## config.mk

```make
export PLATFORM = ihp-sg13g2
export DESIGN_NAME = output_port_arbiter_rr
export DESIGN_NICKNAME = d
export VERILOG_FILES = /design/src/rtl/output_port_arbiter_rr_pkg.sv /design/src/rtl/output_port_arbiter_rr_fifo.sv /design/src/rtl/output_port_arbiter_rr.sv
export SDC_FILE = /design/constraint.sdc
export NUM_CORES = 1
export LEC_CHECK = 0
export BUFFER_PORTS_ARGS = -buffer_cell sg13g2_buf_2
export CORE_MARGIN = 17
export CORE_UTILIZATION = 47
export CTS_CLUSTER_SIZE = 8
export DETAILED_ROUTE_END_ITERATION = 8
export PLACE_DENSITY = 0.69
export SYNTH_ARGS = -nofsm -noshare
export SYNTH_HDL_FRONTEND = slang
export SYNTH_SLANG_ARGS = --single-unit
```

## constraint.sdc

```tcl
create_clock -name clk -period 3.4 [get_ports clk]
set_input_delay 0.51 -clock clk [delete_from_list [all_inputs] [get_ports clk]]
set_output_delay 0.51 -clock clk [all_outputs]
set_load 0.02 [all_outputs]
```

## src/rtl/output_port_arbiter_rr_pkg.sv

```systemverilog
// Shared definitions for the output port arbiter: port index constants,
// default widths and the packed-packet field layout used by the FIFOs.
// Optional single-edge bypass is enabled with the OPA_BYPASS_EN macro.
package output_port_arbiter_rr_pkg;

    typedef enum logic [2:0] {
        OPA_PORT_NORTH = 3'd0,
        OPA_PORT_SOUTH = 3'd1,
        OPA_PORT_EAST  = 3'd2,
        OPA_PORT_WEST  = 3'd3,
        OPA_PORT_CACHE = 3'd4
    } opa_port_e;

    localparam int OPA_DEF_NUM_INPUTS = 5;
    localparam int OPA_DEF_DEST_W     = 8;
    localparam int OPA_DEF_REQ_W      = 4;
    localparam int OPA_DEF_DATA_W     = 32;
    localparam int OPA_DEF_FIFO_DEPTH = 4;

    // Packed packet layout, LSB first: data | write | read | req | dest
    function automatic int opa_off_write(input int data_w);
        return data_w;
    endfunction

    function automatic int opa_off_read(input int data_w);
        return data_w + 1;
    endfunction

    function automatic int opa_off_req(input int data_w);
        return data_w + 2;
    endfunction

    function automatic int opa_off_dest(input int data_w, input int req_w);
        return data_w + 2 + req_w;
    endfunction

    function automatic int opa_pkt_w(input int dest_w, input int req_w, input int data_w);
        return dest_w + req_w + 2 + data_w;
    endfunction

endpackage

```

## src/rtl/output_port_arbiter_rr_fifo.sv

```systemverilog
// opa_fifo: single-clock FIFO (falling-edge state updates, async active-high
// reset) with push/pop/full/empty/count. Same-cycle push and pop keep count.
module opa_fifo #(
    parameter int WIDTH = 8,
    parameter int DEPTH = 4
) (
    input  logic                     clk,
    input  logic                     reset,
    input  logic                     push,
    input  logic [WIDTH-1:0]         push_data,
    input  logic                     pop,
    output logic [WIDTH-1:0]         pop_data,
    output logic                     full,
    output logic                     empty,
    output logic [$clog2(DEPTH):0]   count
);
    localparam int PTR_W = $clog2(DEPTH);
    localparam int CNT_W = PTR_W + 1;

    logic [WIDTH-1:0] mem_q [DEPTH];
    logic [WIDTH-1:0] mem_d [DEPTH];
    logic [PTR_W-1:0] wr_ptr_q, wr_ptr_d;
    logic [PTR_W-1:0] rd_ptr_q, rd_ptr_d;
    logic [CNT_W-1:0] count_q, count_d;

    assign full     = (count_q == CNT_W'(DEPTH));
    assign empty    = (count_q == '0);
    assign count    = count_q;
    assign pop_data = mem_q[rd_ptr_q];

    // Next-state for storage, pointers (natural wrap) and occupancy
    always_comb begin
        mem_d    = mem_q;
        wr_ptr_d = wr_ptr_q;
        rd_ptr_d = rd_ptr_q;
        if (push) begin
            mem_d[wr_ptr_q] = push_data;
            wr_ptr_d        = wr_ptr_q + 1'b1;
        end
        if (pop) begin
            rd_ptr_d = rd_ptr_q + 1'b1;
        end
        count_d = count_q + {{PTR_W{1'b0}}, push} - {{PTR_W{1'b0}}, pop};
    end

    // Storage array carries no reset; validity is tracked by the pointers
    always_ff @(negedge clk) begin
        mem_q <= mem_d;
    end

    // Pointer and count registers
    always_ff @(negedge clk or posedge reset) begin
        if (reset) begin
            wr_ptr_q <= '0;
            rd_ptr_q <= '0;
            count_q  <= '0;
        end else begin
            wr_ptr_q <= wr_ptr_d;
            rd_ptr_q <= rd_ptr_d;
            count_q  <= count_d;
        end
    end

endmodule

```

## src/rtl/output_port_arbiter_rr.sv

```systemverilog
// Round-robin output port arbiter: one FIFO per input, fair search from
// rr_ptr, registered output with back-pressure. Falling-edge state updates.
// Define OPA_BYPASS_EN to let an empty-FIFO input go straight to the output.
module output_port_arbiter_rr
    import output_port_arbiter_rr_pkg::*;
#(
    parameter int NUM_INPUTS = OPA_DEF_NUM_INPUTS,
    parameter int DEST_W     = OPA_DEF_DEST_W,
    parameter int REQ_W      = OPA_DEF_REQ_W,
    parameter int DATA_W     = OPA_DEF_DATA_W,
    parameter int FIFO_DEPTH = OPA_DEF_FIFO_DEPTH,
    parameter int SRC_W      = $clog2(NUM_INPUTS)
) (
    input  logic                         clk,
    input  logic                         reset,
    input  logic [NUM_INPUTS-1:0]        in_valid,
    output logic [NUM_INPUTS-1:0]        in_ready,
    input  logic [NUM_INPUTS*DEST_W-1:0] in_dest,
    input  logic [NUM_INPUTS*REQ_W-1:0]  in_req,
    input  logic [NUM_INPUTS-1:0]        in_read,
    input  logic [NUM_INPUTS-1:0]        in_write,
    input  logic [NUM_INPUTS*DATA_W-1:0] in_data,
    output logic                         out_valid,
    input  logic                         out_ready,
    output logic [DEST_W-1:0]            out_dest,
    output logic [REQ_W-1:0]             out_req,
    output logic [DATA_W-1:0]            out_data,
    output logic                         out_read,
    output logic                         out_write,
    output logic [SRC_W-1:0]             out_src,
    output logic [NUM_INPUTS-1:0]        fifo_full
);
    localparam int PKT_W    = opa_pkt_w(DEST_W, REQ_W, DATA_W);
    localparam int OFF_WR   = opa_off_write(DATA_W);
    localparam int OFF_RD   = opa_off_read(DATA_W);
    localparam int OFF_REQ  = opa_off_req(DATA_W);
    localparam int OFF_DEST = opa_off_dest(DATA_W, REQ_W);
    localparam int CNT_W    = $clog2(FIFO_DEPTH) + 1;

    logic [PKT_W-1:0]      in_pkt       [NUM_INPUTS];
    logic [PKT_W-1:0]      fifo_rd_data [NUM_INPUTS];
    logic [CNT_W-1:0]      fifo_count   [NUM_INPUTS];
    logic [NUM_INPUTS-1:0] fifo_push, fifo_pop, fifo_empty, bypass_take, eligible;

    logic                  found, load, take;
    logic [SRC_W-1:0]      grant, cand;
    logic [SRC_W:0]        cand_sum;
    logic [PKT_W-1:0]      grant_pkt;

    logic                  out_valid_q, out_valid_d;
    logic                  out_read_q, out_read_d;
    logic                  out_write_q, out_write_d;
    logic [DEST_W-1:0]     out_dest_q, out_dest_d;
    logic [REQ_W-1:0]      out_req_q, out_req_d;
    logic [DATA_W-1:0]     out_data_q, out_data_d;
    logic [SRC_W-1:0]      out_src_q, out_src_d;
    logic [SRC_W-1:0]      rr_ptr_q, rr_ptr_d;

    generate
        for (genvar gi = 0; gi < NUM_INPUTS; gi++) begin : g_in
            assign in_pkt[gi] = {in_dest[gi*DEST_W +: DEST_W], in_req[gi*REQ_W +: REQ_W],
                                 in_read[gi], in_write[gi], in_data[gi*DATA_W +: DATA_W]};

            opa_fifo #(
                .WIDTH (PKT_W),
                .DEPTH (FIFO_DEPTH)
            ) u_fifo (
                .clk       (clk),
                .reset     (reset),
                .push      (fifo_push[gi]),
                .push_data (in_pkt[gi]),
                .pop       (fifo_pop[gi]),
                .pop_data  (fifo_rd_data[gi]),
                .full      (fifo_full[gi]),
                .empty     (fifo_empty[gi]),
                .count     (fifo_count[gi])
            );

            // Occupancy and empty flag must always agree
            always_comb begin
                assert (fifo_empty[gi] == (fifo_count[gi] == '0));
            end
        end
    endgenerate

    assign in_ready  = reset ? '0 : ~fifo_full;
    assign out_valid = out_valid_q;
    assign out_read  = out_read_q;
    assign out_write = out_write_q;
    assign out_dest  = out_dest_q;
    assign out_req   = out_req_q;
    assign out_data  = out_data_q;
    assign out_src   = out_src_q;

    // Inputs eligible for the round-robin search
    always_comb begin
        eligible = ~fifo_empty;
`ifdef OPA_BYPASS_EN
        eligible = eligible | (fifo_empty & in_valid);
`endif
    end

    // First eligible input at or after rr_ptr, modulo NUM_INPUTS
    always_comb begin
        found    = 1'b0;
        grant    = '0;
        cand_sum = '0;
        cand     = '0;
        for (int unsigned off = 0; off < NUM_INPUTS; off++) begin
            cand_sum = {1'b0, rr_ptr_q} + (SRC_W+1)'(off);
            if (cand_sum >= (SRC_W+1)'(NUM_INPUTS)) begin
                cand_sum = cand_sum - (SRC_W+1)'(NUM_INPUTS);
            end
            cand = cand_sum[SRC_W-1:0];
            if (!found && eligible[cand]) begin
                found = 1'b1;
                grant = cand;
            end
        end
    end

    // Pop/push/bypass steering and output register next-state
    always_comb begin
        load        = !out_valid_q || out_ready;
        take        = load && found;
        grant_pkt   = fifo_rd_data[grant];
        fifo_pop    = '0;
        bypass_take = '0;
        if (take) begin
`ifdef OPA_BYPASS_EN
            if (fifo_empty[grant]) begin
                bypass_take[grant] = 1'b1;
                grant_pkt          = in_pkt[grant];
            end else begin
                fifo_pop[grant] = 1'b1;
            end
`else
            fifo_pop[grant] = 1'b1;
`endif
        end
        fifo_push = in_valid & in_ready & ~bypass_take;

        out_valid_d = out_valid_q;
        out_read_d  = out_read_q;
        out_write_d = out_write_q;
        out_dest_d  = out_dest_q;
        out_req_d   = out_req_q;
        out_data_d  = out_data_q;
        out_src_d   = out_src_q;
        rr_ptr_d    = rr_ptr_q;
        if (load) begin
            out_valid_d = found;
            if (found) begin
                out_data_d  = grant_pkt[DATA_W-1:0];
                out_write_d = grant_pkt[OFF_WR];
                out_read_d  = grant_pkt[OFF_RD];
                out_req_d   = grant_pkt[OFF_REQ +: REQ_W];
                out_dest_d  = grant_pkt[OFF_DEST +: DEST_W];
                out_src_d   = grant;
                rr_ptr_d    = (grant == SRC_W'(NUM_INPUTS-1)) ? '0 : grant + 1'b1;
            end
        end
    end

    // Output register and round-robin pointer
    always_ff @(negedge clk or posedge reset) begin
        if (reset) begin
            out_valid_q <= 1'b0;
            out_read_q  <= 1'b0;
            out_write_q <= 1'b0;
            out_dest_q  <= '0;
            out_req_q   <= '0;
            out_data_q  <= '0;
            out_src_q   <= '0;
            rr_ptr_q    <= '0;
        end else begin
            out_valid_q <= out_valid_d;
            out_read_q  <= out_read_d;
            out_write_q <= out_write_d;
            out_dest_q  <= out_dest_d;
            out_req_q   <= out_req_d;
            out_data_q  <= out_data_d;
            out_src_q   <= out_src_d;
            rr_ptr_q    <= rr_ptr_d;
        end
    end

endmodule

```

### Yosys cells after proc, flatten, opt, wreduce, memory -nomap -nowiden

Cells that the tools add are included.

| storage, ports and cells | value |
|---|---|
| flip-flop bits (word level) | 1008 |
| input port bits | 238 |
| word-level logic and storage cells | 207 |
| output and inout bits | 60 |

| operators by class | value |
|---|---|
| reductions and logical operators | 23 |
| equal/unequal tests | 6 |
| bitwise operators | 14 |
| mux-type cells | 63 |
| $add $sub $neg | 30 |
| magnitude comparators | 28 |

Operator list:

| operator | number |
|---|---|
| bitwise mux 184 bit | 5 |
| 2-to-1 mux 46 bit | 17 |
| binary-select mux 46 bit (select 2 bit) | 5 |
| demux 46 bit (select 2 bit) | 5 |
| binary-select mux 46 bit (select 3 bit) | 1 |
| >= comparator 3 bit (second input constant) | 11 |
| 2-to-1 mux 3 bit | 11 |
| inverter 2 -> 3 bit | 10 |
| less-than comparator 3 x 4 -> 1 bit (second input constant) | 6 |
| adder 2 x 1 -> 2 bit (second input constant) | 10 |
| equality test 3 bit (second input constant) | 6 |
| >= comparator 4 x 3 -> 1 bit (second input constant) | 4 |
| adder 3 x 1 -> 3 bit | 5 |
| binary-select mux 1 bit (select 3 bit) | 5 |
| logical NOT 3 bit | 5 |
| less-than comparator 3 x 1 -> 1 bit (second input constant) | 5 |
| subtractor 3 x 1 -> 3 bit | 5 |
| subtractor 3 bit (second input constant) | 5 |
| logical AND 1 bit | 11 |
| 2-to-1 mux 1 bit | 11 |
| 2-to-1 mux 5 bit | 2 |
| inverter 5 bit | 2 |
| adder 3 x 2 -> 4 bit (second input constant) | 2 |
| bitwise AND 5 bit | 1 |
| 10 further kinds | 14 |

### Longest topological paths before layout

Gate-level depths: netlist of run 1.

| depth | value |
|---|---|
| depth in word-level cells | 23 |
| gate-level depth with buffers | 18 |
| mapped depth without buffers | 10 |

### Cells and area by module

Synthesis of run 1 repeated with hierarchy kept, for this count alone.

| unflattened totals | value |
|---|---|
| cell total of the unflattened synthesis | 2887 |
| area, all modules | 86883.9 µm² |

Modules (own cells, without submodules):

| module | times used | area each (µm²) | cells an instance | seq. area each (µm²) |
|---|---|---|---|---|
| opa_fifo at g_in[0].u_fifo ... | 4 | 15674.6 | 481 | 9356.9 |
| opa_fifo at g_in[4].u_fifo | 1 | 15772.5 | 480 | 9356.9 |
| output_port_arbiter_rr | 1 | 8413.1 | 483 | 2596.4 |

==> results of run 1 <==
-- cells by family (layout without fill, tap and decap cells) --
kind of cell              count (synthesis)  count (layout)  share of synthesized area [%]
muxes                                  1166            1166                           30.3
DFF                                    1008            1008                           58.1
and+or+nand+nor                         330             330                           3.42
buffers and inverters                   320            1990                           3.94
AOI/OAI and AO/OA                       284             284                           3.64
xor gates and xnor gates                 37              37                          0.632
other                                     1             920                        0.00854
-- routing by layer --
| layer | vias to the layer above | share of wire, % | GRT usage (%) |
|---|---|---|---|
| Metal1 | 16864 | - | - |
| Metal2 | 13863 | 54 | 26.3 |
| Metal3 | 440 | 44 | 17.7 |
| Metal4 | 2 | 2.4 | 0.492 |
| Metal5 | - | 0.0039 | 0 |
-- final cells by class --
type | instances | area share (%)
sequential | 1008 | 44.6
clock inverter | 1008 | 4.95
multi-input combinational | 1817 | 29.2
timing repair buffer | 773 | 7.87
clock buffer | 177 | 7.24
tie | 920 | 6.02
inverter | 32 | 0.190
-- timing repair --
item | 4_1_cts | 5_1_grt
setup buffers | 6 | 13
pin swaps | 3 | 7
resized for setup | 22 | 6
setup endpoints to repair | 9 | 10
-- flip-flops by register name, summed over array words and instances, names as in the netlist, 3 cells and up --
| signal | cells |
|---|---|
| g_in.u_fifo.count | 15 |
| g_in.u_fifo.mem_q | 920 |
| rr_ptr_q | 3 |
| out_dest | 8 |
| g_in.u_fifo.wr_ptr_q | 10 |
| out_data | 32 |
| out_src | 3 |
| g_in.u_fifo.rd_ptr_q | 10 |
| out_req | 4 |
-- worst max-delay path by stage --
stage	startpoint	end	slack [ns]	depth (start not counted)
after floorplan	reset	g_in[3].u_fifo.mem_q[138]	0.01	7
after global placement	reset	g_in[2].u_fifo.mem_q[183]	-0.1	8
after detailed placement	reset	g_in[1].u_fifo.mem_q[92]	-0.27	11
after CTS	g_in[1].u_fifo.count[1]	in_ready[1]	-0.02	4
after global routing	g_in[1].u_fifo.count[1]	in_ready[1]	-0.004	4
final	g_in[2].u_fifo.count[2]	in_ready[2]	0.12	3
-- cell usage in the layout (no fill, tap or decap), types with 2 or more instances in the layout --
cell | Yosys | final
nor3_1 | 8 | 8
nand2b_2 | 2 | 2
or3_1 | 6 | 6
buf_8 | 28 | 97
or2_1 | 13 | 13
nor2_1 | 27 | 20
nor2b_1 | 28 | 28
inv_1 | 31 | 1037
buf_1 | 183 | 237
a21oi_2 | 23 | 23
buf_4 | 36 | 69
mux2_1 | 936 | 936
nor2_2 | 5 | 12
nand4_1 | 2 | 2
buf_2 | 32 | 360
a21oi_1 | 116 | 116
dfrbpq_1 | 1008 | 999
nand3b_1 | 5 | 5
buf_16 | 8 | 187
a21o_1 | 53 | 53
nor4_2 | 2 | 2
nor4_1 | 6 | 6
nand2_1 | 125 | 125
mux4_1 | 230 | 230
nand3_1 | 38 | 38
and2_2 | 0 | 5
tiehi | 1 | 920
nor3_2 | 8 | 8
xnor2_1 | 28 | 28
dfrbpq_2 | 0 | 9
and3_1 | 2 | 2
and2_1 | 18 | 13
a22oi_1 | 30 | 30
nand2b_1 | 29 | 29
o21ai_1 | 35 | 35
or4_1 | 3 | 3
xor2_1 | 9 | 9
a221oi_1 | 27 | 27
-- metrics by stage --
step	instances	area, sq um	setup TNS (ns)
floorplan	4065	92000	0
global placement	4533	97000	-13.99
detailed placement	4534	97000	-24.38
CTS	5722	111000	-0.0169
global route	5735	111000	-0.00382
finish	5735	111000	0
-- synthesized netlist by cell type, types with 2 or more instances --
master / count
a22oi_1: 30
nor4_1: 6
a221oi_1: 27
buf_4: 36
a21oi_2: 23
nor2_1: 27
nor3_2: 8
o21ai_1: 35
nand4_1: 2
buf_1: 183
and3_1: 2
a21o_1: 53
buf_8: 28
nand3_1: 38
nor2_2: 5
buf_2: 32
a21oi_1: 116
xor2_1: 9
nand2_1: 125
or4_1: 3
nor4_2: 2
nand2b_1: 29
and2_1: 18
xnor2_1: 28
dfrbpq_1: 1008
buf_16: 8
mux4_1: 230
nor3_1: 8
or2_1: 13
nand3b_1: 5
inv_1: 31
mux2_1: 936
or3_1: 6
nor2b_1: 28
nand2b_2: 2
-- power by group through the flow --
| stage | Clock (mW) | Combinational, mW | Sequential [mW] |
|---|---|---|---|
| after floorplan | 1.27 | 12.9 | 25.7 |
| after global placement | 1.27 | 16.9 | 26.5 |
| after detailed placement | 1.27 | 17.1 | 26.7 |
| after CTS | 14.0 | 17.3 | 26.6 |
| after global routing | 15.1 | 18.6 | 27.0 |
| final | 14.0 | 17.2 | 26.5 |
==> results.cfg, run 1 <==
[status]
status = complete, but fails checks
violations = max-fanout violations

[detailed_routing]
wl_per_cell_um = 31.7
routed_via_density = 5.43
routed_wl_um = 182000
vias = 31169
metal4_wirelength_um = 4320
wl_metal2_um = 97400
dr.pass1.iters = 5
ant_nets = 0
drtIter0Drc = 1445
route.metal3.wl_um = 79900
drc = 0

[yosys]
ys.flop_type = dfrbpq_1
syn_avg_cell_area_sq_um = 27.0
ys_seq_area_share_pct = 58.1
netlist_top_cells_area = dfrbpq_1, mux2_1, mux4_1, buf_1, a21oi_1
ys_ff_latch = 1008
synth_top_area_share_pct = 58.1
synth_area_sq_mm = 0.0850
ys_types = 41
ys_warn_count = 1
synth_top_cell_by_area = dfrbpq_1
syn_inst = 3146

[setup_path]
r2r-end = out_data[21]
reg2reg_slack_ns = 0.38
r2r_cells = 13
crit_family = simple AND/OR/NAND/NOR gates
arrival_ns = 2.77
slowest_stage = dfrbpq_1
cp-start-kind = flop
r2r_start = g_in[1].u_fifo.count[0]
cp_cell_sequence = and2_2, nor2_2, buf_8
crit_required_ns = 2.89
path_max_fanout = 6
critPathKind = reg2out
end_kind = output pin
crit_path_max_incr_delay_ns = 0.25
cp_num_buf_inv = 1

[power]
seq_power_share_pct = 45.9
max-vdd-ir-drop_v = 0.0141
p_sw_mw = 15.8
power.internal_mw = 42.0
pwr-share-clk_pct = 24.3
p_per_area_mw_per_mm2 = 521
swShare_pct = 27.3
p_leak_nw = 5150
total_power_mw = 57.8
comb_power_share_pct = 29.8

[floorplanning]
tap_cells = 0
rows = 112
die_height_um = 459
die_x_um = 459
dieArea_sq_mm = 0.211
num_io_pins = 298
fp.coreArea_sq_mm = 0.180
initial_core_util_pct = 47.3

[global_routing]
grt_max_degree = 17
track_usage_pct = 10.9
grt_pass1_wl_um = 264000
overflow = 0
grt_pass1_vias = 33494
antenna_found_initial = 1

[finish]
antennaDiodeCount = 0
synthToLayoutAreaGrowth_pct = 30.4
nets = 5973
drive_gt1_share_pct = 13.6
seqCellArea_sq_mm = 0.0494
multiInputGateArea_sq_mm = 0.0323
final_util_pct = 61.6
fillers = 8687

[hold_path]
min_path_cells = 1
worstHoldStart = g_in[4].u_fifo.count[1]
hold_path_end = g_in[4].u_fifo.count[1]
hold_class = reg2reg

[cts]
clock_sinks = 1008
htree_levels = 5
postCtsHoldBufs = 0
clk_pin_slew_ns = 0.03
cts_buffers = 175
clockRootBuffer = buf_16
clock_path_buffers = 4
cts_tree = built
worstSkewPairLatency_ns = 0.45

[timing]
maxSlewHeadroom_pct = 82.0
drv_slew = 0
whs_ns = 0.303
max_slew.worst_pin.slew_ns = 0.451
setup_violations = 0
worst_slack_ns = 0.120
finalClockSkew_ns = 0.0200
timing_hold_violations_final = 0
drv_fanout = 1

[place]
port_buffers = 297
gp_congestion = 0.499
post-dp-hpwl_um = 135000
place_ws_ns = -0.266

[flow_run]
maxCapViolCount = 0
Note: power is estimated with default switching activity, not from simulation.
==> run 2: changes to the inputs <==
--- a/config.mk
+++ b/config.mk
@@ -6,7 +6,7 @@
 export NUM_CORES = 1
 export LEC_CHECK = 0
 export BUFFER_PORTS_ARGS = -buffer_cell sg13g2_buf_2
-export CORE_MARGIN = 17
+export CORE_MARGIN = 20
 export CORE_UTILIZATION = 47
 export CTS_CLUSTER_SIZE = 8
 export DETAILED_ROUTE_END_ITERATION = 8
==> run 2 against run 1 <==
  * The run still ends with max-fanout violations unresolved
  * Combinational power barely moved
  * Sequential power is essentially flat
  * Clock skew shrank 0.0041 ns
  * Largest power group unchanged
  * Highest routed layer unchanged
==> results.cfg, run 2 (synthesized netlist as in run 1, its figures left out) <==
[global_routing]
track_usage_pct = 10.6
grt_max_degree = 17
grt_pass1_wl_um = 264000
grt_pass1_vias = 33341
antenna_found_initial = 3
overflow = 0

[finish]
fillers = 8552
largest_reg_flops = 920
multiInputGateArea_sq_mm = 0.0323
final_common_cell = inv_1
antennaDiodeCount = 0
synthToLayoutAreaGrowth_pct = 29.6
final_util_pct = 61.8
drive_gt1_share_pct = 13.2
nets = 5941
seqCellArea_sq_mm = 0.0494
largest-register = g_in.u_fifo.mem_q
final_cell_mix = inv_1, dfrbpq_1, mux2_1

[setup_path]
crit_required_ns = 2.89
arrival_ns = 2.85
r2r_cells = 14
path_max_fanout = 5
critPathKind = reg2out
cp-start-kind = flop
end_kind = output pin

[power]
max-vdd-ir-drop_v = 0.0135
p_per_area_mw_per_mm2 = 527
seq_power_share_pct = 45.7
p_leak_nw = 5080
comb_power_share_pct = 30.1
swShare_pct = 27.6
total_power_mw = 58.1
power.internal_mw = 42.1
pwr-share-clk_pct = 24.1
p_sw_mw = 16.0

[status]
status = complete, but fails checks
violations = max-fanout violations

[cts]
cts_tree = built
worstSkewPairLatency_ns = 0.44
clk_pin_slew_ns = 0.03
cts_buffers = 175
clock_path_buffers = 4
htree_levels = 5
clock_sinks = 1008
clockRootBuffer = buf_16

[timing]
finalClockSkew_ns = 0.0160
maxSlewHeadroom_pct = 73.6
timing_hold_violations_final = 0
setup_tns_ns = 0
drv_fanout = 1
setup_violations = 0
max_slew.worst_pin.slew_ns = 0.663
drv_slew = 0

[hold_path]
min_path_cells = 1
hold_class = reg2reg

[floorplanning]
die_height_um = 465
tap_cells = 0
die_x_um = 465
fp.coreArea_sq_mm = 0.178
dieArea_sq_mm = 0.217
rows = 111
num_io_pins = 298
initial_core_util_pct = 47.7

[place]
post-dp-hpwl_um = 135000
port_buffers = 297
gp_congestion = 0.516

[detailed_routing]
vias = 31068
dr.pass1.iters = 5
routed_via_density = 5.45
wl_per_cell_um = 31.7
ant_nets = 0
drtIter0Drc = 1352
routed_wl_um = 181000
drc = 0

[flow_run]
maxCapViolCount = 0
==> run 2: cell count changes in the layout (fill, tap and decap cells not counted), moves of 2 or more <==
cell,delta
buf_2,-24
buf_8,-13
buf_4,+11
buf_16,-6
nand2_1,-2
nand2_2,+2
nor2_1,+2
nor2_2,-2
==> run 2: per-layer routing <==
metal   share of wire [%]  routed length (um)  global-route usage, %  up-vias
Metal1                  -                   -                      -    16788
Metal5               0.13                 244                 0.0281        -
Metal3                 45               80800                   17.5      375
Metal2                 54               97300                   25.6    13888
Metal4                1.4                2560                 0.0671       17
==> run 2: path summary, 6_finish.rpt <==
check	startpoint	end	slack (ns)
min reg2reg	g_in[2].u_fifo.count[1]	g_in[2].u_fifo.count[1]	0.30
min	g_in[2].u_fifo.count[1]	g_in[2].u_fifo.count[1]	0.30
max in group asynchronous	reset	g_in[1].u_fifo.rd_ptr_q[1]	0.46
min in group asynchronous	reset	g_in[4].u_fifo.count[2]	2.37
max reg2reg	rr_ptr_q[2]	out_data[13]	0.32
max	g_in[4].u_fifo.count[1]	in_ready[4]	0.04
==> run 2: what timing repair did <==
item                                    CTS  global route
hold buffers                              0             0
resized for setup                        13            16
endpoints found under the setup margin    8           102
pin swaps                                 6             3
setup buffers                            10            11
==> run 2: worst max-delay path: stages, from the launching register on <==
cell and delay (ns):
dfrbpq_2 0.21, nor2_1 0.06, and2_2 0.13, nor2_2 0.18, buf_8 0.13
==> run 2: through the flow <==
step                hold WS (ns)  setup slack (ns)  cell area (sq um)  instances
floorplan                  0.299            0.0102              92000       4065
global placement           0.295           -0.0888              96400       4500
detailed placement         0.296           -0.0684              96400       4500
CTS                        0.301          -0.00449             110000       5692
global route               0.312          -0.00605             110000       5703
finish                     0.298            0.0415             110000       5703
==> run 2: layout make-up <==
cell class | count | area share (%)
multi-input cells | 1817 | 29.3
tie cells | 920 | 6.06
clock inverters | 1008 | 4.98
clock buffers | 177 | 7.28
repair buffers | 741 | 7.34
inverters | 32 | 0.191
flip-flops and latches | 1008 | 44.8
==> run 2: power groups by stage <==
stage,clock (mW),sequential (mW),combinational (mW)
2_1_floorplan,1.27,25.7,12.9
3_3_place_gp,1.27,26.6,17.2
3_5_place_dp,1.27,26.7,17.3
4_1_cts,14.0,26.6,17.5
5_1_grt,15.0,27.0,18.8
6_report,14.0,26.6,17.5
==> run 3: changes to the inputs <==
--- a/config.mk
+++ b/config.mk
@@ -10,7 +10,9 @@
 export CORE_UTILIZATION = 47
 export CTS_CLUSTER_SIZE = 8
 export DETAILED_ROUTE_END_ITERATION = 8
+export MAX_ROUTING_LAYER = Metal4
 export PLACE_DENSITY = 0.69
+export SETUP_SLACK_MARGIN = 0.1
 export SYNTH_ARGS = -nofsm -noshare
 export SYNTH_HDL_FRONTEND = slang
 export SYNTH_SLANG_ARGS = --single-unit
==> run 3 against run 2 <==
  * The flow finishes with violations (max-fanout violations, negative setup slack)
  * Wire length rose by 0.70%
  * Clock skew rose by 0.0021 ns
  * Flip-flop and latch count did not move
  * Worst setup slack got worse by 0.063 ns
  * Via count rose by 0.56%
  * Core utilization rose by 0.67 points
  * Count of clock-buffer cells in the layout did not move
  * Sequential share of layout area fell by 0.47 points
  * Critical path type is now in2reg
==> results.cfg, run 3 (synthesized netlist as in run 1, its figures left out) <==
[place]
port_buffers = 297
post-dp-hpwl_um = 137000
gp_congestion = 0.639

[setup_path]
end_kind = flop
cp-start-kind = input pin
arrival_ns = 2.04
critPathKind = in2reg
r2r-end = out_dest[2]
reg2reg_slack_ns = 0.38
r2r_start = g_in[2].u_fifo.count[0]
r2r_cells = 15
path_max_fanout = 8
critPathLaunch = reset
crit_required_ns = 2.02

[power]
swShare_pct = 27.5
p_sw_mw = 16.0
pwr-share-clk_pct = 24.1
p_per_area_mw_per_mm2 = 521
seq_power_share_pct = 45.8
power.internal_mw = 42.1
max-vdd-ir-drop_v = 0.0126
p_leak_nw = 5040
comb_power_share_pct = 30.2

[floorplanning]
fp.coreArea_sq_mm = 0.178
dieArea_sq_mm = 0.217
tap_cells = 0
die_x_um = 465
rows = 111
initial_core_util_pct = 47.7
die_height_um = 465
num_io_pins = 298

[cts]
cts_tree = built
cts_buffers = 175
clock_path_buffers = 4
worstSkewPairLatency_ns = 0.44
postCtsHoldBufs = 0
clock_sinks = 1008
htree_levels = 5
clk_pin_slew_ns = 0.03
clockRootBuffer = buf_16

[global_routing]
antenna_found_initial = 0
grt_pass1_wl_um = 265000
track_usage_pct = 14.7
overflow = 0
grt_max_degree = 17
grt_pass1_vias = 33366

[timing]
finalClockSkew_ns = 0.0180
worst_slack_ns = -0.0216
maxSlewHeadroom_pct = 81.7
drv_fanout = 1
timing_hold_violations_final = 0
whs_ns = 0.299
setup_tns_ns = -0.282
rsz0062_at_grt = yes
drv_slew = 0
max_slew.worst_pin.slew_ns = 0.459
setup_violations = 32

[finish]
final_cell_mix = inv_1, dfrbpq_1, mux2_1
drive_gt1_share_pct = 13.7
final_util_pct = 62.5
final_common_cell = inv_1
largest_reg_flops = 920
fillers = 8419
largest-register = g_in.u_fifo.mem_q
synthToLayoutAreaGrowth_pct = 31.0
antennaDiodeCount = 0
nets = 5995

[hold_path]
min_path_cells = 1
worstHoldStart = g_in[4].u_fifo.count[2]
hold_path_end = g_in[4].u_fifo.count[2]
hold_class = reg2reg

[detailed_routing]
vias = 31242
ant_nets = 0
routed_wl_um = 182000
drc = 0
drtIter0Drc = 1359
dr.pass1.iters = 5
wl_per_cell_um = 31.7
routed_via_density = 5.43

[flow_run]
maxCapViolCount = 0

[status]
status = complete, but fails checks
violations = max-fanout violations, negative setup slack
## run 3: cell types whose count changed in the layout (fill, tap and decap cells not counted), sizes merged
cell / before / now
buf: 918 / 972
## run 3: final cells by class
class                      count  area [sq um]  share of cell area, %
inverter                      32           210                  0.189
clock inverter              1008          5490                   4.92
multi-input combinational   1817         32400                   29.0
sequential                  1008         49400                   44.3
timing repair buffer         795          9260                   8.31
clock buffer                 177          8030                   7.21
tie                          920          6680                   5.99
## run 3: worst max path at each step
stage	to	cells after the start
floorplan	g_in[2].u_fifo.mem_q[138]	7
global placement	g_in[3].u_fifo.mem_q[86]	10
detailed placement	g_in[3].u_fifo.mem_q[78]	10
CTS	in_ready[4]	5
global route	in_ready[4]	6
finish	g_in[4].u_fifo.mem_q[119]	18
## run 3: critical path, stage by stage
cell     delay [ns]
buf_16         0.06
buf_16         0.07
nor2_2         0.08
buf_1          0.08
buf_1          0.06
buf_1          0.07
buf_1          0.07
buf_1          0.06
buf_1          0.06
buf_2          0.08
buf_8          0.07
buf_8          0.06
and2_2         0.11
nand2_2        0.06
or2_1          0.16
buf_8          0.13
buf_16         0.09
mux2_1         0.13
## run 3: timing repair
item | CTS | global route
gates resized for setup | 43 | 72
pin swaps | 10 | 8
setup endpoints to repair | 10 | 199
cloned | 0 | 0
setup buffers | 29 | 20
## run 3: power groups by stage
stage               clock network (mW)  registers [mW]  logic (mW)
floorplan                         1.27            25.7        12.9
global placement                  1.27            26.6        17.1
detailed placement                1.27            26.7        17.3
CTS                               13.9            26.6        17.6
global route                      15.0            27.0        19.1
finish                            14.0            26.6        17.5
## run 3: routing by layer
layer | track usage [%] | routed length [um]
Metal2 | 25.9 | 97700
Metal3 | 17.3 | 80000
Metal4 | 0.425 | 4520
Metal5 | - | 0
## run 3: per-stage QoR
step | power, mW | cells | setup WS (ns) | area, sq um
global placement | 45.0 | 4523 | -0.129 | 96400
detailed placement | 45.3 | 4524 | -0.125 | 96400
floorplan | 39.9 | 4065 | 0.0771 | 92300
CTS | 58.1 | 5737 | 0.0644 | 110000
global route | 61.1 | 5757 | -0.0566 | 111000
finish | 58.1 | 5757 | -0.0216 | 111000
